===== src/rtl/counter_pkg.sv =====
// rtl/counter_pkg.sv - shared direction constants and op-code type for the up/down counter
package counter_pkg;

    localparam logic DIR_UP   = 1'b1;
    localparam logic DIR_DOWN = 1'b0;

    typedef enum logic [1:0] {
        OP_HOLD = 2'd0,
        OP_LOAD = 2'd1,
        OP_INC  = 2'd2,
        OP_DEC  = 2'd3
    } op_e;

endpackage


===== src/rtl/updown_counter_param_if.sv =====
// rtl/updown_counter_param_if.sv - counter control/status bundle; ovf present only with COUNTER_SAT_EN
interface updown_counter_param_if #(
    parameter int WIDTH = 3
);
    logic             en;
    logic             up;
    logic             load;
    logic [WIDTH-1:0] load_val;
    logic [WIDTH-1:0] Q;
    logic             tc;
`ifdef COUNTER_SAT_EN
    logic             ovf;

    modport master (output en, up, load, load_val, input Q, tc, ovf);
    modport slave  (input en, up, load, load_val, output Q, tc, ovf);
`else
    modport master (output en, up, load, load_val, input Q, tc);
    modport slave  (input en, up, load, load_val, output Q, tc);
`endif
endinterface


===== src/rtl/counter_step.sv =====
// rtl/counter_step.sv - combinational next-count, boundary and load clamp; COUNTER_SAT_EN selects saturation
module counter_step
    import counter_pkg::*;
#(
    parameter int              WIDTH   = 3,
    parameter longint unsigned MODULUS = 64'd1 << WIDTH
) (
    input  logic [WIDTH-1:0] q_i,
    input  op_e              op_i,
    input  logic [WIDTH-1:0] load_val_i,
    output logic [WIDTH-1:0] q_o,
    output logic             boundary_o
);

    localparam logic [WIDTH-1:0] MAX_Q = WIDTH'(MODULUS - 64'd1);
    localparam logic [WIDTH:0]   ONE_W = (WIDTH+1)'(1);

    // One guard bit keeps MODULUS == 2**WIDTH from aliasing during +/-1.
    logic [WIDTH:0]   q_ext;
    logic [WIDTH-1:0] load_clamped;

    assign q_ext        = {1'b0, q_i};
    assign load_clamped = (load_val_i > MAX_Q) ? MAX_Q : load_val_i;

    always_comb begin
        q_o        = q_i;
        boundary_o = 1'b0;
        unique case (op_i)
            OP_LOAD: q_o = load_clamped;
            OP_INC: begin
                if (q_i == MAX_Q) begin
                    boundary_o = 1'b1;
`ifdef COUNTER_SAT_EN
                    q_o        = MAX_Q;
`else
                    q_o        = '0;
`endif
                end else begin
                    q_o = WIDTH'(q_ext + ONE_W);
                end
            end
            OP_DEC: begin
                if (q_i == '0) begin
                    boundary_o = 1'b1;
`ifdef COUNTER_SAT_EN
                    q_o        = '0;
`else
                    q_o        = MAX_Q;
`endif
                end else begin
                    q_o = WIDTH'(q_ext - ONE_W);
                end
            end
            default: q_o = q_i;
        endcase
    end

endmodule


===== src/rtl/updown_counter_param.sv =====
// rtl/updown_counter_param.sv - modulo up/down counter with load and terminal count; COUNTER_SAT_EN adds ovf
module updown_counter_param
    import counter_pkg::*;
#(
    parameter int              WIDTH   = 3,
    parameter longint unsigned MODULUS = 64'd1 << WIDTH
) (
    input logic                   clk,
    input logic                   rst_n,
    updown_counter_param_if.slave bus
);

    op_e              op;
    logic [WIDTH-1:0] q_q;
    logic [WIDTH-1:0] q_d;
    logic             tc_q;
    logic             tc_d;

    always_comb begin
        op = OP_HOLD;
        if (bus.load) begin
            op = OP_LOAD;
        end else if (bus.en) begin
            op = (bus.up == DIR_UP) ? OP_INC : OP_DEC;
        end
    end

    counter_step #(
        .WIDTH   (WIDTH),
        .MODULUS (MODULUS)
    ) u_step (
        .q_i        (q_q),
        .op_i       (op),
        .load_val_i (bus.load_val),
        .q_o        (q_d),
        .boundary_o (tc_d)
    );

    always_ff @(posedge clk) begin
        if (!rst_n) begin
            q_q  <= '0;
            tc_q <= 1'b0;
        end else begin
            q_q  <= q_d;
            tc_q <= tc_d;
        end
    end

    assign bus.Q  = q_q;
    assign bus.tc = tc_q;

`ifdef COUNTER_SAT_EN
    logic ovf_q;

    // Sticky until reset or an explicit load.
    always_ff @(posedge clk) begin
        if (!rst_n) begin
            ovf_q <= 1'b0;
        end else if (op == OP_LOAD) begin
            ovf_q <= 1'b0;
        end else if (tc_d) begin
            ovf_q <= 1'b1;
        end
    end

    assign bus.ovf = ovf_q;
`endif

endmodule


===== src/flat_wrapper.sv =====
// flat-port wrapper written by rule: the top's interface ports become plain ports
module updown_counter_param_flat import counter_pkg::*;
#(
    parameter int              WIDTH   = 3,
    parameter longint unsigned MODULUS = 64'd1 << WIDTH
)
  (clk, rst_n, bus_en, bus_up, bus_load, bus_load_val, bus_Q, bus_tc);
  updown_counter_param_if #(.WIDTH(WIDTH)) bus_i ();
  input logic clk;
  input logic rst_n;
  input wire logic [$bits(bus_i.en)-1:0] bus_en;
  input wire logic [$bits(bus_i.up)-1:0] bus_up;
  input wire logic [$bits(bus_i.load)-1:0] bus_load;
  input wire logic [$bits(bus_i.load_val)-1:0] bus_load_val;
  output wire logic [$bits(bus_i.Q)-1:0] bus_Q;
  output wire logic [$bits(bus_i.tc)-1:0] bus_tc;
  assign bus_i.en = bus_en;
  assign bus_i.up = bus_up;
  assign bus_i.load = bus_load;
  assign bus_i.load_val = bus_load_val;
  assign bus_Q = bus_i.Q;
  assign bus_tc = bus_i.tc;
  updown_counter_param #(.WIDTH(WIDTH), .MODULUS(MODULUS)) u_core (.clk(clk), .rst_n(rst_n), .bus(bus_i));
endmodule

===== config.mk =====
export PLATFORM = ihp-sg13g2
export DESIGN_NAME = updown_counter_param_flat
export DESIGN_NICKNAME = d
export VERILOG_FILES = /design/src/rtl/counter_pkg.sv /design/src/rtl/updown_counter_param_if.sv /design/src/rtl/counter_step.sv /design/src/rtl/updown_counter_param.sv /design/src/flat_wrapper.sv
export SDC_FILE = /design/constraint.sdc
export NUM_CORES = 1
export LEC_CHECK = 0
export ABC_AREA = 1
export BUFFER_PORTS_ARGS = -buffer_cell sg13g2_buf_2
export CORE_AREA = 22 22 85 88
export DETAILED_ROUTE_END_ITERATION = 16
export DIE_AREA = 0 0 107 110
export MAX_ROUTING_LAYER = Metal4
export SLEW_MARGIN = 20
export SYNTH_ARGS = -nofsm -noshare
export SYNTH_HDL_FRONTEND = slang
export SYNTH_HIERARCHICAL = 1
export SYNTH_SLANG_ARGS = --single-unit
export TNS_END_PERCENT = 50

===== constraint.sdc =====
create_clock -name clk -period 0.8 [get_ports clk]
set_clock_uncertainty 0.2 [all_clocks]
set_input_delay 0.12 -clock clk [delete_from_list [all_inputs] [get_ports clk]]
set_output_delay 0.12 -clock clk [all_outputs]
set_load 0.02 [all_outputs]

===== ihp-sg13g2_excerpts/config.mk =====
# Excerpt of ihp-sg13g2/config.mk
# A value set with ?= is a default, which the design's own settings replace.
export DONT_USE_CELLS += \
sg13g2_lgcp_1 \
sg13g2_sighold \
sg13g2_slgcp_1 \
sg13g2_dfrbp_2
export IO_PLACER_V ?= Metal2
export IO_PLACER_H ?= Metal3
export CORE_MARGIN ?= 17.5
export PLACE_DENSITY ?= 0.65
export MIN_ROUTING_LAYER    ?= Metal2
export MAX_ROUTING_LAYER    ?= Metal5

===== ihp-sg13g2_excerpts/tech.lef =====
# Excerpt of ihp-sg13g2/lef/sg13g2_tech.lef
LAYER Metal2
  TYPE ROUTING ;
  DIRECTION VERTICAL ;
  PITCH 0.48 ;
  WIDTH 0.20 ;
END Metal2
LAYER Metal3
  TYPE ROUTING ;
  DIRECTION HORIZONTAL ;
  PITCH 0.42 ;
  WIDTH 0.20 ;
END Metal3
LAYER Metal4
  TYPE ROUTING ;
  DIRECTION VERTICAL ;
  PITCH 0.48 ;
  WIDTH 0.20 ;
END Metal4
LAYER Metal5
  TYPE ROUTING ;
  DIRECTION HORIZONTAL ;
  PITCH 0.42 ;
  WIDTH 0.20 ;
END Metal5
# Excerpt of ihp-sg13g2/lef/sg13g2_stdcell.lef
SITE CoreSite
  CLASS CORE ;
  SIZE 0.48 BY 3.78 ;
END CoreSite

===== ihp-sg13g2_excerpts/setRC.tcl =====
# Excerpt of ihp-sg13g2/setRC.tcl
# Resistance in kohm and capacitance in pF, per um of wire. Final timing uses extracted values instead.
set_layer_rc -layer Metal2 -resistance 2.53519E-03 -capacitance 1.69121E-04
set_layer_rc -layer Metal3 -resistance 1.54329E-03 -capacitance 1.82832E-04
set_layer_rc -layer Metal4 -resistance 6.31424E-04 -capacitance 1.66454E-04
set_layer_rc -layer Metal5 -resistance 6.84051E-04 -capacitance 8.57431E-05
set_wire_rc -signal -resistance 2.07259E-03 -capacitance 1.73072E-04
set_wire_rc -clock -resistance 2.48603E-03 -capacitance 1.44812E-04

===== ihp-sg13g2_excerpts/cells.lib =====
/* Excerpt of the cell library that the flow read, with its values unchanged. It holds, for a
   selection of cell families, the type with the most total area after synthesis of the first run.
   Some cells of the worst setup path after synthesis of the first run are included. Some of that
   path's arcs have their delay table, in full. Other cells, attributes and tables are omitted. */
/* ihp-sg13g2/lib/sg13g2_stdcell_typ_1p20V_25C.lib */
library (sg13g2_stdcell_typ_1p20V_25C) {
  delay_model : table_lookup;
  capacitive_load_unit (1,pf);
  leakage_power_unit : "1pW";
  time_unit : "1ns";
  voltage_unit : "1V";
  input_threshold_pct_fall : 50;
  input_threshold_pct_rise : 50;
  nom_temperature : 25;
  nom_voltage : 1.2;
  output_threshold_pct_fall : 50;
  output_threshold_pct_rise : 50;
  slew_lower_threshold_pct_fall : 20;
  slew_lower_threshold_pct_rise : 20;
  slew_upper_threshold_pct_fall : 80;
  slew_upper_threshold_pct_rise : 80;
  operating_conditions (sg13g2_stdcell_typ_1p20V_25C) {
    process : 1;
    temperature : 25;
    voltage : 1.2;
  }
  lu_table_template (TIMING_DELAY_7x7ds1) {
    variable_1 : input_net_transition;
    variable_2 : total_output_net_capacitance;
  }
  cell (sg13g2_dfrbpq_1) {
    area : 48.9888;
    cell_leakage_power : 510.516;
    pin (Q) {
      direction : "output";
      function : "IQ";
    }
    pin (CLK) {
      direction : "input";
      capacitance : 0.00276968;
    }
    pin (D) {
      direction : "input";
      capacitance : 0.00141962;
    }
    pin (RESET_B) {
      direction : "input";
      capacitance : 0.00508666;
    }
    ff (IQ,IQN) {
      clear : "RESET_B'";
      clocked_on : "CLK";
      next_state : "D";
    }
  }
  cell (sg13g2_inv_1) {
    area : 5.4432;
    cell_leakage_power : 63.0032;
    pin (Y) {
      direction : "output";
      function : "!(A)";
    }
    pin (A) {
      direction : "input";
      capacitance : 0.00286745;
    }
  }
  cell (sg13g2_nand2_1) {
    area : 7.2576;
    pin (Y) {
      direction : "output";
      function : "!(A*B)";
      timing () {
        related_pin : "B";
        timing_sense : negative_unate;
        timing_type : combinational;
        cell_fall (TIMING_DELAY_7x7ds1) {
          index_1 ("0.0186, 0.0966, 0.174, 0.3294, 0.6408, 1.263, 2.5074");
          index_2 ("0.001, 0.0234, 0.039, 0.0648, 0.108, 0.18, 0.3");
          values ( \
            "0.0350609, 0.128175, 0.191859, 0.297118, 0.473446, 0.766725, 1.25585", \
            "0.0596944, 0.16506, 0.229528, 0.335047, 0.5114, 0.805367, 1.2942", \
            "0.0739712, 0.196359, 0.264002, 0.370969, 0.547623, 0.84148, 1.33094", \
            "0.0923331, 0.247586, 0.323694, 0.43819, 0.618674, 0.913244, 1.40263", \
            "0.116725, 0.327295, 0.421046, 0.55329, 0.750662, 1.05624, 1.54838", \
            "0.151386, 0.445147, 0.56843, 0.735453, 0.970356, 1.31214, 1.83084", \
            "0.202186, 0.606791, 0.781096, 1.00635, 1.30755, 1.72415, 2.31785" \
          );
        }
      }
    }
    pin (A) {
      direction : "input";
      capacitance : 0.00288593;
    }
    pin (B) {
      direction : "input";
      capacitance : 0.00297812;
    }
  }
  cell (sg13g2_nand3_1) {
    area : 9.072;
    cell_leakage_power : 87.1848;
    pin (Y) {
      direction : "output";
      function : "!(A*B*C)";
    }
    pin (A) {
      direction : "input";
      capacitance : 0.00287977;
    }
    pin (B) {
      direction : "input";
      capacitance : 0.00300949;
    }
    pin (C) {
      direction : "input";
      capacitance : 0.00297917;
    }
  }
  cell (sg13g2_o21ai_1) {
    area : 9.072;
    pin (Y) {
      direction : "output";
      function : "!((A1+A2)*B1)";
      timing () {
        related_pin : "A2";
        timing_sense : negative_unate;
        timing_type : combinational;
        cell_rise (TIMING_DELAY_7x7ds1) {
          index_1 ("0.0186, 0.0966, 0.174, 0.3294, 0.6408, 1.263, 2.5074");
          index_2 ("0.001, 0.0234, 0.039, 0.0648, 0.108, 0.18, 0.3");
          values ( \
            "0.0584838, 0.216364, 0.323736, 0.501108, 0.797254, 1.29094, 2.11355", \
            "0.0878974, 0.251992, 0.359716, 0.537206, 0.834034, 1.32767, 2.1505", \
            "0.108542, 0.286795, 0.394957, 0.572486, 0.869307, 1.3633, 2.186", \
            "0.138326, 0.351492, 0.466028, 0.646014, 0.942668, 1.43697, 2.25916", \
            "0.182284, 0.454787, 0.590403, 0.787454, 1.09313, 1.58775, 2.4096", \
            "0.246029, 0.602823, 0.773941, 1.01491, 1.36082, 1.8818, 2.7062", \
            "0.341258, 0.812032, 1.03885, 1.34698, 1.78162, 2.39048, 3.28783" \
          );
        }
      }
    }
    pin (A1) {
      direction : "input";
      capacitance : 0.00337155;
    }
    pin (A2) {
      direction : "input";
      capacitance : 0.0033406;
    }
    pin (B1) {
      direction : "input";
      capacitance : 0.00320963;
    }
  }
}

* Word-level counts from Yosys, hierarchy flattened
Index checks and enable logic that the tools add are counted.
** Operators by class
- Reduce and logical (&&, ||, !) cells :: 2
- $add $sub $neg :: 2
- Muxes and demuxes :: 9
- Eq/ne operators :: 4
** Operator list (count)
- $pmux W3 S3 :: 1
- $mux W3 :: 2
- $eq A2 B2 Y1 const B :: 2
- $mux W2 :: 2
- $add A3 B1 Y3 const B :: 1
- $eq A3 B3 Y1 const B :: 1
- $logic_not A3 Y1 :: 1
- $mux W1 :: 3
- $reduce_bool A3 Y1 :: 1
- $sub A3 B1 Y3 const B :: 1
- $eq A2 B1 Y1 const B :: 1
- $pmux W1 S2 :: 1
** Word-level totals
- Input bits :: 8
- Logic and storage cells :: 19
- Output and inout port bits :: 4
- Register bits :: 4

* Longest topological paths before layout
Gate-level depths: netlist of the first run.
- Word-level depth :: 5
- Gate-level depth with buffers :: 11
- Depth with buffers taken out :: 11

* Modules after synthesis
Netlist of the first run, hierarchy kept.
** Modules (own cells, without submodules)
- updown_counter_param :: cells an instance 18, area each 301.2 µm², instances 1
- counter_step :: cells an instance 31, area each 263.1 µm², instances 1

* Worst setup path after synthesis of the first run
No wires, ideal clock.
- Path type :: reg-to-reg
- From :: register u_core.q_q[0], in the netlist u_core/bus.Q[0]
- To :: register u_core.tc_q, in the netlist u_core/bus.tc
- Setup time :: 0.115 ns
- Cell stages (with the launch flop) :: 5
- Period minus slack after synthesis :: 0.932 ns
- Path buffers :: 0
- Data arrival time :: 0.617 ns
- Setup slack :: -0.132 ns
- Path through :: dfrbpq_1 nand4_1 o21ai_1 nand2_1 inv_1
** On the way
- Cells in the longest elaborated chain, start to end :: 3
- Elaborated cells on any way between the ends :: 5
- Those cells by class :: eq/ne: 1; mux: 3; reduce/logical: 1
** Ends and longest elaborated chain
- from (decl) :: line updown_counter_param.sv:14 : logic [WIDTH-1:0] q_q;
- from (signal assigned) :: line updown_counter_param.sv:44 : q_q <= q_d;
- $eq A3 B3 Y1 or $logic_not A3 Y1 (tied branches) :: line counter_step.sv:31, counter_step.sv:43
- $mux W1, on equally long branches :: line counter_step.sv:31, counter_step.sv:43
- $pmux W1 S2 (*) :: line counter_step.sv:28 : unique case (op_i)
- named net u_core.tc_d :: line updown_counter_param.sv:17 : logic tc_d;
- to (signal assigned) :: line updown_counter_param.sv:45 : tc_q <= tc_d;
- to (decl) :: line updown_counter_param.sv:16 : logic tc_q;
Mark *: on every way through the listed nets, which the timed path passes. The rest lies on a longest branch.
A chain may end at the register's enable or synchronous reset.

* Final worst setup path of the first run
- From :: input port bus_en
- To :: register u_core.q_q[2], in the netlist u_core/bus.Q[2]
** On the way
- Cells in the longest elaborated chain, start to end :: 4
- Elaborated cells on any way between the ends :: 7
- Those cells by class :: eq/ne: 3; mux: 3; reduce/logical: 1
** Ends and longest elaborated chain
- from (decl) :: line flat_wrapper.sv:11 : input wire logic [$bits(bus_i.en)-1:0] bus_en;
- $mux W2 (*) :: line updown_counter_param.sv:23 : end else if (bus.en) begin
- $mux W2 (*) :: line updown_counter_param.sv:21 : if (bus.load) begin
- named net u_core.op[1] :: line updown_counter_param.sv:13 : op_e op;
- $eq A2 B2 Y1 or $eq A2 B1 Y1 (tied branches) :: line counter_step.sv:28
- $pmux W3 S3 (*) :: line counter_step.sv:28
- named net u_core.q_d[2] :: line updown_counter_param.sv:15 : logic [WIDTH-1:0] q_d;
Marks and branches as above.

* Cells and area after synthesis of the first run, for the excerpt's cell types
** Instances and area
- dfrbpq_1 :: count 4, area of all instances 196.0 µm²
- nand3_1 :: count 10, area of all instances 90.7 µm²
- nand2_1 :: count 8, area of all instances 58.1 µm²
- inv_1 :: count 9, area of all instances 49.0 µm²
- o21ai_1 :: count 2, area of all instances 18.1 µm²
- other types (10) :: count 16, area of all instances 152.4 µm²
- all cells :: count 49, area of all instances 564.3 µm²

* Slew, load and delay along the worst setup path after synthesis of the first run
No wires, ideal clock.
** Start of the path
- Path type :: reg-to-reg
- Clock arrival at the launching flip-flop :: 0.0000 ns
** Arc by arc
- dfrbpq_1 :: pins CLK -> Q, edge in and out rise -> rise, input transition 0.0000 ns, load capacitance 0.0403 pF, arc delay 0.2593 ns, arrival at the output 0.2593 ns
- nand4_1 :: pins B -> Y, edge in and out rise -> fall, input transition 0.1707 ns, load capacitance 0.0060 pF, arc delay 0.1584 ns, arrival at the output 0.4177 ns
- o21ai_1 :: pins A2 -> Y, edge in and out fall -> rise, input transition 0.1188 ns, load capacitance 0.0031 pF, arc delay 0.1096 ns, arrival at the output 0.5272 ns
- nand2_1 :: pins B -> Y, edge in and out rise -> fall, input transition 0.0821 ns, load capacitance 0.0028 pF, arc delay 0.0635 ns, arrival at the output 0.5907 ns
- inv_1 :: pins A -> Y, edge in and out fall -> rise, input transition 0.0357 ns, load capacitance 0.0014 pF, arc delay 0.0261 ns, arrival at the output 0.6168 ns
** End of the path
- Data arrival time :: 0.6168 ns
- Data required time :: 0.4850 ns
- Setup slack :: -0.1317 ns

==> reports/results.tsv, run 1 <==
metric	value	unit
initial antenna violation count	0	
top-area cell type share of the netlist area	34.73	%
Period minus WS final	0.9046	ns
via count	379	
cell count of the worst reg-to-reg path	4	
Post-Route WL	1335	um
DRT iter0 DRCs	44	
max-fanout violation count	0	
Die H	110	um
RSZ-0062 raised after global routing	yes	
Worst Min Path Start	rst_n	
outcome	finished with violations	
Final GP Congestion	0.5774	
Final #Nets	86	
Worst Tran Pin Value	0.1332	ns
Max Cap Viol	0	
Congestion Overflow GR	0	
Metal2 Wirelength	800	um
DR DRC count	0	
CTS tree	built	
clock latency on the worst-skew pair	0.14	ns
first-pass GRT wire length	2246	um
startpoint class of the critical path	input pin	
Critical Path End Type	flip-flop	
Tightest Hold Check Type	in -> reg	
top post-synthesis cells by area	dfrbpq_1 35%, nand3_1 16%, nand2_1 10%	
RR Startpoint	u_core/bus.Q[0]	
initial core utilization	13.96	%
Placed Area	754.8	um2
number of global-route vias before repair	386	
Yosys top cell by area	dfrbpq_1	
Pre-antenna DRT Iters	4	
Req. time, crit path	0.63	ns
synthesis-to-finish area growth	58.52	%
Metal3 wire len	475	um
Die Footprint	11770	um2
Power per Cell Area	648.2	nW/um2
core area	4041	um2
Max clock buf depth	2	
IO buf count	11	
CTS buffer count	3	
Peak VDD IR	3.479	mV
DR WL/cell	17.34	um
synth unique cells	15	
failing checks	negative hold slack, negative setup slack	
Slew headroom	94.69	%
Antenna Cells	0	
Hold EP	u_core/bus.Q[2]	
gr usage total	2.651	%
Std-Cell Rows	17	
Leak	200.5	nW
clock sinks	4	
mapped cell area	564.3	um2
Hold Violations, Final	4	
setup slack after layout	-0.1046	ns
Chip Width	107	um
H-tree depth	1	
num tapcells	0	
Ys Warns	5	
DP Wirelength	1115	um
Metal3 Use GR	2.643	%
hold_ws	-0.05809	ns
Final ANT Viol Nets	0	
largest net degree at the start of global routing	7	
register area share after synthesis	34.73	%
worst reg2reg path endpoint	u_core/bus.tc	
fin. max-slew vios	0	
Yosys reg bits	4	
GR Layer Usage Metal2	5.310	%
hold path cells	3	
FF-to-FF setup slack	-0.10	ns
vias per cell	4.922	
CP Max Fanout	6	
Finished Cell Area	894.5	um2
Final setup viols	7	
Root Driver	buf_2	
share of post-route cells with drive strength above 1	40.26	%
Worst-path clk slew	0.03	ns
wire length on Metal4	59	um
Avg Cell Area, Syn	11.52	um2
Mapped Cells	49	
part of the cycle the worst path needs	113.1	%
fillers	297	
Critical Path AT	0.73	ns
busiest grt layer	Metal2	
# IOs	12	
Metal4 global-route usage	0	%
fmax	1105	MHz
CP Class	in -> reg	
## where the power goes
part / internal (mW) / switching [mW] / total [mW]
clock network: 0.0872 / 0.0533 / 0.141
logic: 0.0748 / 0.0628 / 0.138
registers: 0.291 / 0.0107 / 0.302
total: 0.453 / 0.127 / 0.580
## routing by layer
metal	vias up	part of all wire [%]
Metal1	206	-
Metal2	156	60
Metal3	17	36
Metal4	0	4.4
Metal5	-	0
## cells in the mapped netlist
cell type	count
nor3_1	1
nand3_1	10
o21ai_1	2
inv_2	2
nand2_2	4
nor2_2	2
tiehi	1
inv_1	9
nand4_1	1
nand2_1	8
nor2b_2	1
nor2_1	2
and2_1	1
dfrbpq_1	4
nand2b_1	1
## registers in the layout, summed over array words and instances, names as in the netlist
register,flops
u_core/bus.Q,3
u_core/bus.tc,1
## repair_timing
item	in CTS	in global routing
setup buffers	1	0
gates resized for setup	6	5
endpoints found under the hold margin	4	4
pin swaps	7	0
setup endpoints to repair	7	7
## layout make-up
cell class              count  area, um2  area share (%)
clock buffers               4      34.47           3.854
inverters                  11      63.50           7.099
multi-input cells          33      312.1           34.89
flip-flops and latches      4      201.4           22.52
tie cells                   4      29.03           3.245
repair buffers             21      254.0           28.40
## critical path, cell delays in order
cell     delay [ns]
buf_16         0.05
nor2b_2        0.16
nand2_2        0.10
nor2_2         0.07
nand2_2        0.06
nand2_2        0.04
nor2_2         0.03
nand2_2        0.03
nand2_2        0.04
inv_1          0.03
## cell usage in the layout, fill, tap and decap left out
cell type,n
nand2b_1,1
nand4_1,1
buf_1,10
inv_2,2
buf_16,1
tiehi,4
inv_1,9
dfrbpq_1,1
o21ai_1,2
nand3_1,10
nand2_2,7
and2_1,1
nor2_1,1
dfrbpq_2,3
nor2b_2,1
nor3_1,1
buf_2,11
buf_8,3
nand2_1,5
nor2_2,3
## logic make-up (layout without fill, tap and decap cells)
family / count (synthesis) / count (layout) / share of synthesized area (%)
other cells: 1 / 4 / 1.286
simple gates: 31 / 31 / 49.52
buf+inv: 11 / 36 / 11.25
compound gates: 2 / 2 / 3.215
flops: 4 / 4 / 34.73
## worst max path at each step
stage	start	endpoint	slack (ns)	cells after the start
after CTS	bus_en	u_core/bus.Q[2]	-0.11	10
final	bus_en	u_core/bus.Q[2]	-0.10	10
after global placement	bus_en	u_core/bus.Q[2]	-0.24	10
after detailed placement	bus_en	u_core/bus.Q[2]	-0.27	10
after floorplan	bus_en	u_core/bus.Q[2]	-0.12	9
after global routing	u_core/bus.Q[0]	u_core/bus.tc	-0.16	4
## per-stage QoR
step	setup slack, ns	setup TNS [ns]	power, mW	utilization [%]	std cells
after global routing	-0.1625	-0.7971	0.6167	22.14	77
after global placement	-0.2429	-0.8957	0.4069	18.68	72
after detailed placement	-0.2666	-0.9601	0.4097	18.68	72
after floorplan	-0.1202	-0.3356	0.3604	-	52
final	-0.1046	-0.4451	0.5798	22.14	77
after CTS	-0.1090	-0.5202	0.5708	21.19	77
Note: power is estimated with default switching activity, not from simulation.
==> run 2: changes to the inputs <==
--- a/config.mk
+++ b/config.mk
@@ -5,12 +5,12 @@
 export SDC_FILE = /design/constraint.sdc
 export NUM_CORES = 1
 export LEC_CHECK = 0
-export ABC_AREA = 1
 export BUFFER_PORTS_ARGS = -buffer_cell sg13g2_buf_2
 export CORE_AREA = 22 22 85 88
 export DETAILED_ROUTE_END_ITERATION = 16
 export DIE_AREA = 0 0 107 110
 export MAX_ROUTING_LAYER = Metal4
+export PLACE_DENSITY_LB_ADDON = 0.12
 export SLEW_MARGIN = 20
 export SYNTH_ARGS = -nofsm -noshare
 export SYNTH_HDL_FRONTEND = slang
==> reports/results.tsv, run 2 <==
metric	value	unit	change
outcome	finished with violations		
failing checks	negative hold slack, negative setup slack		
DR DRC count	0		unchanged
Final GP Congestion	0.5532		-4.2%
Peak VDD IR	1.632	mV	-53%
Worst Tran Pin Value	0.1455	ns	+0.01234 ns
top-area cell type share of the netlist area	34.39	%	-0.33 points
Chip Width	107	um	unchanged
Hold Violations, Final	4		unchanged
Std-Cell Rows	17		unchanged
RR Startpoint	u_core/bus.Q[1]		
slowest cell on the critical path	a21o_2		
number of global-route vias before repair	355		-8.0%
core area	4041	um2	unchanged
part of the cycle the worst path needs	126.9	%	+14 points
slowest stage delay, CP	0.18	ns	+0.02 ns
Critical Path AT	0.84	ns	+0.11 ns
Worst-path clk slew	0.03	ns	about the same
Power per Cell Area	666.8	nW/um2	+2.9%
largest net degree at the start of global routing	9		+2
Leak	197.6	nW	-1.4%
DR WL/cell	19.30	um	+11%
Final Non-Filler Cells	69		-10%
CTS tree	built		
Clk pwr share	22.5	%	-1.7 points
CP Class	in -> reg		
RSZ-0062 raised after global routing	yes		
Ys Warns	5		unchanged
Net Sw Frac	21.09	%	-0.77 points
clock sinks	4		unchanged
num tapcells	0		unchanged
Final ANT Viol Nets	0		unchanged
crit-path cells	buf_2, a21o_2, nand2b_1, o21ai_1, nand3_1, nand4_1, and2_1		
via count	318		-16%
mapped cell area	569.7	um2	+0.96%
top post-synthesis cells by area	dfrbpq_1 34%, buf_16 8.0%, mux4_1 6.7%		
cell count of the worst reg-to-reg path	5		+1
Sequential Power Share	49.0	%	-3.0 points
Avg Cell Area, Syn	15.83	um2	+37%
Antenna Cells	0		unchanged
fmax	984.9	MHz	-11%
Period minus WS final	1.015	ns	+0.1107 ns
most common cell after layout, fill and taps aside	buf_1		
Final #Nets	78		-9.3%
Finished Cell Area	934.4	um2	+4.5%
max-fanout violation count	0		unchanged
DP Wirelength	1121	um	+0.55%
pre-CTS WS	-0.4183	ns	-0.1518 ns
Pint	0.4915	mW	+8.5%
Worst Setup EP	u_core/bus.Q[2]		
startpoint class of the critical path	input pin		
Root Driver	buf_2		
largest family of logic cells by synthesized area	simple AND/OR/NAND/NOR gates		
Die Footprint	11770	um2	unchanged
Primary FF master, synth	dfrbpq_1		
Yosys top cell by area	dfrbpq_1		
max reg flops	3		unchanged
clock latency on the worst-skew pair	0.14	ns	about the same
Post-Route WL	1332	um	-0.22%
Yosys reg bits	4		unchanged
most instantiated cells after synthesis	4 x and2_1, 4 x dfrbpq_1, 4 x nor2b_1		
vias per cell	4.609		-6.4%
CP startpoint	bus_en		
placed cell count	62		-14%
CTS buffer count	3		unchanged
synth unique cells	20		+5
Tightest Hold Check Type	in -> reg		
mux contribution to synthesized area	10.19	%	+10 points
Mapped Cells	36		-27%
post-synthesis compound-gate area fraction	10.83	%	+7.6 points
P_sw	0.1314	mW	+3.7%
initial core utilization	14.10	%	+0.13 points
most frequent cells in the layout	15 x buf_1, 12 x buf_2, 4 x nor2b_2, 4 x and2_1, 4 x tiehi		
CP Max Fanout	8		+2
Max Cap Viol	0		unchanged
Critical Path End Type	flip-flop		
Logic pwr share	28.5	%	+4.8 points
Req. time, crit path	0.63	ns	about the same
FF-to-FF setup slack	-0.21	ns	-0.11 ns
Congestion Overflow GR	0		unchanged
Placed Area	756.6	um2	+0.24%
fin. max-slew vios	0		unchanged
Max clock buf depth	2		unchanged
Pre-antenna DRT Iters	2		-2
Die H	110	um	unchanged
initial antenna violation count	0		unchanged
share of post-route cells with drive strength above 1	42.03	%	+1.8 points
Worst Min Path Start	rst_n		
IO buf count	11		unchanged
worst reg2reg path endpoint	u_core/bus.Q[2]		
XOR/XNOR Fraction of Synth Area	2.548	%	+2.5 points
total negative slack	-0.8647	ns	-0.4196 ns
setup slack after layout	-0.2154	ns	-0.1107 ns
gr usage total	2.439	%	-0.21 points
Final setup viols	7		unchanged
Slew headroom	94.20	%	-0.49 points
simple-gate share of the synthesized area	31.53	%	-18 points
# IOs	12		unchanged
hold_ws	-0.04873	ns	+0.009362 ns
register area share after synthesis	34.39	%	-0.33 points
synthesis-to-finish area growth	64.01	%	
H-tree depth	1		unchanged
first-pass GRT wire length	2131	um	-5.1%
DRT iter0 DRCs	15		-66%
run 2: cell count changes in the layout (fill, tap and decap cells not counted), sizes merged, moves of 2 or more:
cell | before | now
a21o | 0 | 2
a21oi | 0 | 3
and2 | 1 | 4
buf | 25 | 31
inv | 11 | 1
nand2 | 12 | 3
nand3 | 10 | 2
nor2 | 4 | 1
nor2b | 1 | 5
run 2: kinds of logic after synthesis:
kind of cell / count (synthesis)
xor gates and xnor gates: 1
AOI/OAI and AO/OA: 6
buffers and inverters: 2
DFF: 4
muxes: 2
other: 1
and+or+nand+nor: 20
run 2: cell type report:
cell class / count / area [um2]
flip-flops and latches: 4 / 201.4
inverters: 1 / 18.14
repair buffers: 27 / 312.1
fillers: 302 / 3106
tie cells: 4 / 29.03
multi-input cells: 29 / 339.3
clock buffers: 4 / 34.47
run 2: worst min-delay path by stage:
stage / slack (ns) / cells past startpoint / endpoint
2_1_floorplan: 0.007 / 1 / u_core/bus.Q[0]
3_3_place_gp: 0.10 / 2 / u_core/bus.Q[0]
3_5_place_dp: 0.10 / 2 / u_core/bus.Q[0]
4_1_cts: -0.05 / 2 / u_core/bus.Q[2]
5_1_grt: -0.06 / 2 / u_core/bus.Q[2]
6_report: -0.05 / 2 / u_core/bus.Q[2]
run 2: layer usage:
metal,vias up,track usage (%),wire (um)
Metal3,0,2.707,527
Metal4,0,0,0
Metal5,-,-,0
Metal2,130,4.534,805
Metal1,188,-,-
run 2: what timing repair did:
item / CTS / global route
pin swaps: 5 / 4
setup endpoints to repair: 7 / 7
gates cloned: 0 / 0
setup buffers: 2 / 1
hold endpoints to repair: 4 / 4
gates resized for setup: 7 / 6
run 2: worst max-delay path, delay by kind of cell:
| kind | cells | cell delay (ns) |
|---|---|---|
| compound gates | 2 | 0.28 |
| buf+inv | 1 | 0.06 |
| simple gates | 4 | 0.37 |
run 2: power groups by stage:
stage               Sequential [mW]  Clock [mW]  Combinational, mW
floorplan                     0.315           0             0.0798
global placement              0.306           0              0.136
detailed placement            0.305           0              0.135
CTS                           0.303       0.149              0.153
global route                  0.308       0.162              0.193
finish                        0.306       0.140              0.177
run 2: through the flow:
stage / util [%] / power (mW) / hold WS [ns]
floorplan: - / 0.3944 / 0.006533
global placement: 18.72 / 0.4416 / 0.1023
detailed placement: 18.72 / 0.4404 / 0.1024
CTS: 21.28 / 0.6044 / -0.04795
global route: 23.13 / 0.6633 / -0.05696
finish: 23.13 / 0.6231 / -0.04873
==> run 3: changes to the inputs <==
--- a/config.mk
+++ b/config.mk
@@ -5,8 +5,10 @@
 export SDC_FILE = /design/constraint.sdc
 export NUM_CORES = 1
 export LEC_CHECK = 0
+export ABC_AREA = 1
 export BUFFER_PORTS_ARGS = -buffer_cell sg13g2_buf_2
 export CORE_AREA = 22 22 85 88
+export CTS_BUF_LIST = sg13g2_buf_16
 export DETAILED_ROUTE_END_ITERATION = 16
 export DIE_AREA = 0 0 107 110
 export MAX_ROUTING_LAYER = Metal4
==> reports/results.tsv, run 3 (synthesis gave the netlist of run 1 again) <==
metric	value	unit	change
outcome	finished with violations		
failing checks	negative hold slack, negative setup slack		
Critical Path End Type	flip-flop		
part of the cycle the worst path needs	114.4	%	-12 points
startpoint class of the critical path	flip-flop		
initial antenna violation count	0		unchanged
Clk pwr share	60.2	%	+38 points
Pre-antenna DRT Iters	2		unchanged
Net Sw Frac	15.66	%	-5.4 points
DR WL/cell	16.36	um	-15%
Hold Violations, Final	4		unchanged
clock sinks	4		unchanged
# IOs	12		unchanged
Post-Route WL	1325	um	-0.53%
DR DRC count	0		unchanged
most common cell after layout, fill and taps aside	buf_1		
Req. time, crit path	0.60	ns	-0.03 ns
pre-CTS WS	-0.2692	ns	+0.1492 ns
CTS tree	built		
Seq. cell area	201.4	um2	unchanged
P_sw	0.1661	mW	+26%
Logic pwr share	11.2	%	-17 points
share of post-route cells with drive strength above 1	34.57	%	-7.5 points
DP Wirelength	1110	um	-1.0%
Power per Cell Area	1085	nW/um2	+63%
Antenna Cells	0		unchanged
FF-to-FF setup slack	-0.12	ns	+0.09 ns
IO buf count	11		unchanged
setup slack after layout	-0.1156	ns	+0.09979 ns
core area	4041	um2	unchanged
initial core utilization	13.96	%	-0.13 points
via count	351		+10%
Tightest Hold Check Type	in -> reg		
Congestion Overflow GR	0		unchanged
Worst-path clk slew	0.02	ns	about the same
fin. max-slew vios	0		unchanged
Final GP Congestion	0.5677		+2.6%
Final ANT Viol Nets	0		unchanged
num tapcells	0		unchanged
Root Driver	buf_16		
synthesis-to-finish area growth	73.31	%	
Chip Width	107	um	unchanged
first-pass GRT wire length	2239	um	+5.1%
Die Footprint	11770	um2	unchanged
CTS buffer count	3		unchanged
vias per cell	4.333		-6.0%
RSZ-0062 raised after global routing	yes		
Max clock buf depth	2		unchanged
max-fanout violation count	0		unchanged
Max Cap Viol	0		unchanged
Std-Cell Rows	17		unchanged
fillers	299		-0.99%
number of global-route vias before repair	389		+9.6%
CP Class	reg -> reg		
Final setup viols	6		-1
CP Max Fanout	6		-2
Period minus WS final	0.9156	ns	-0.09979 ns
most frequent cells in the layout	15 x buf_1, 10 x buf_2, 10 x nand3_1		
clock latency on the worst-skew pair	0.11	ns	-0.03 ns
gr usage total	2.501	%	+0.062 points
Final #Nets	91		+17%
Slew headroom	94.29	%	about the same
H-tree depth	1		unchanged
Peak VDD IR	13.04	mV	+700%
DRT iter0 DRCs	15		unchanged
Worst Tran Pin Value	0.1433	ns	-0.002254 ns
largest net degree at the start of global routing	7		-2
Leak	195.9	nW	-0.88%
fmax	1092	MHz	+11%
Pint	0.8946	mW	+82%
Critical Path AT	0.72	ns	-0.12 ns
hold_ws	-0.02580	ns	+0.02294 ns
max reg flops	3		unchanged
Sequential Power Share	28.6	%	-20 points
multi-input logic area	301.2	um2	-11%
Die H	110	um	unchanged
## run 3: cell types whose count changed in the layout (fill, tap and decap cells not counted), sizes merged, moves of 2 or more
cell / delta
a21o: -2
a21oi: -3
and2: -3
buf: -2
inv: +10
nand2: +9
nand3: +8
nor2: +3
nor2b: -4
## run 3: critical path, cell delays in order, from the launching register on
cell and delay [ns]:
dfrbpq_2 0.21, nand4_1 0.16, o21ai_1 0.13, nand2_1 0.06, inv_1 0.03
## run 3: worst paths after layout
check | from | to | cells past startpoint
worst min-delay path | rst_n | u_core/bus.Q[2] | 3
worst min register to register | u_core/bus.Q[2] | u_core/bus.tc | 5
worst max-delay path | u_core/bus.Q[1] | u_core/bus.tc | 4
worst max register to register | u_core/bus.Q[1] | u_core/bus.tc | 4
## run 3: cell type report
type	count	share of cell area (%)
multi-input combinational	33	30.80
timing repair buffer	26	25.05
sequential	4	20.59
clock buffer	3	13.91
inverter	11	6.679
tie	4	2.968
## run 3: power by group through the flow
stage          clock [mW]  combinational, mW  sequential (mW)
2_1_floorplan           0             0.0512            0.309
3_3_place_gp            0              0.110            0.305
3_5_place_dp            0              0.109            0.304
4_1_cts             0.643              0.119            0.304
5_1_grt             0.653              0.135            0.306
6_report            0.639              0.119            0.303
## run 3: what timing repair did
item / 4_1_cts / 5_1_grt
pin swaps: 11 / 2
setup buffers: 2 / 1
endpoints found under the setup margin: 7 / 7
gates cloned: 0 / 0
gates resized for setup: 4 / 1
endpoints found under the hold margin: 4 / 2
## run 3: stage by stage
stage | instance area, um2 | total power, mW | util, % | instances | TNS, ns
floorplan | 589.7 | 0.3604 | - | 52 | -0.3356
global placement | 776.6 | 0.4150 | 19.22 | 75 | -1.054
detailed placement | 776.6 | 0.4130 | 19.22 | 75 | -1.033
CTS | 967.1 | 1.067 | 23.93 | 80 | -0.5322
global route | 978.0 | 1.094 | 24.20 | 81 | -0.9102
finish | 978.0 | 1.061 | 24.20 | 81 | -0.4408
## run 3: metal layers
metal	GRT usage, %	share of wire (%)	vias to the layer above	wire length [um]
Metal5	-	0	-	0
Metal4	0	0	0	0
Metal3	2.229	36	0	476
Metal2	5.351	64	136	849
Metal1	-	-	215	-
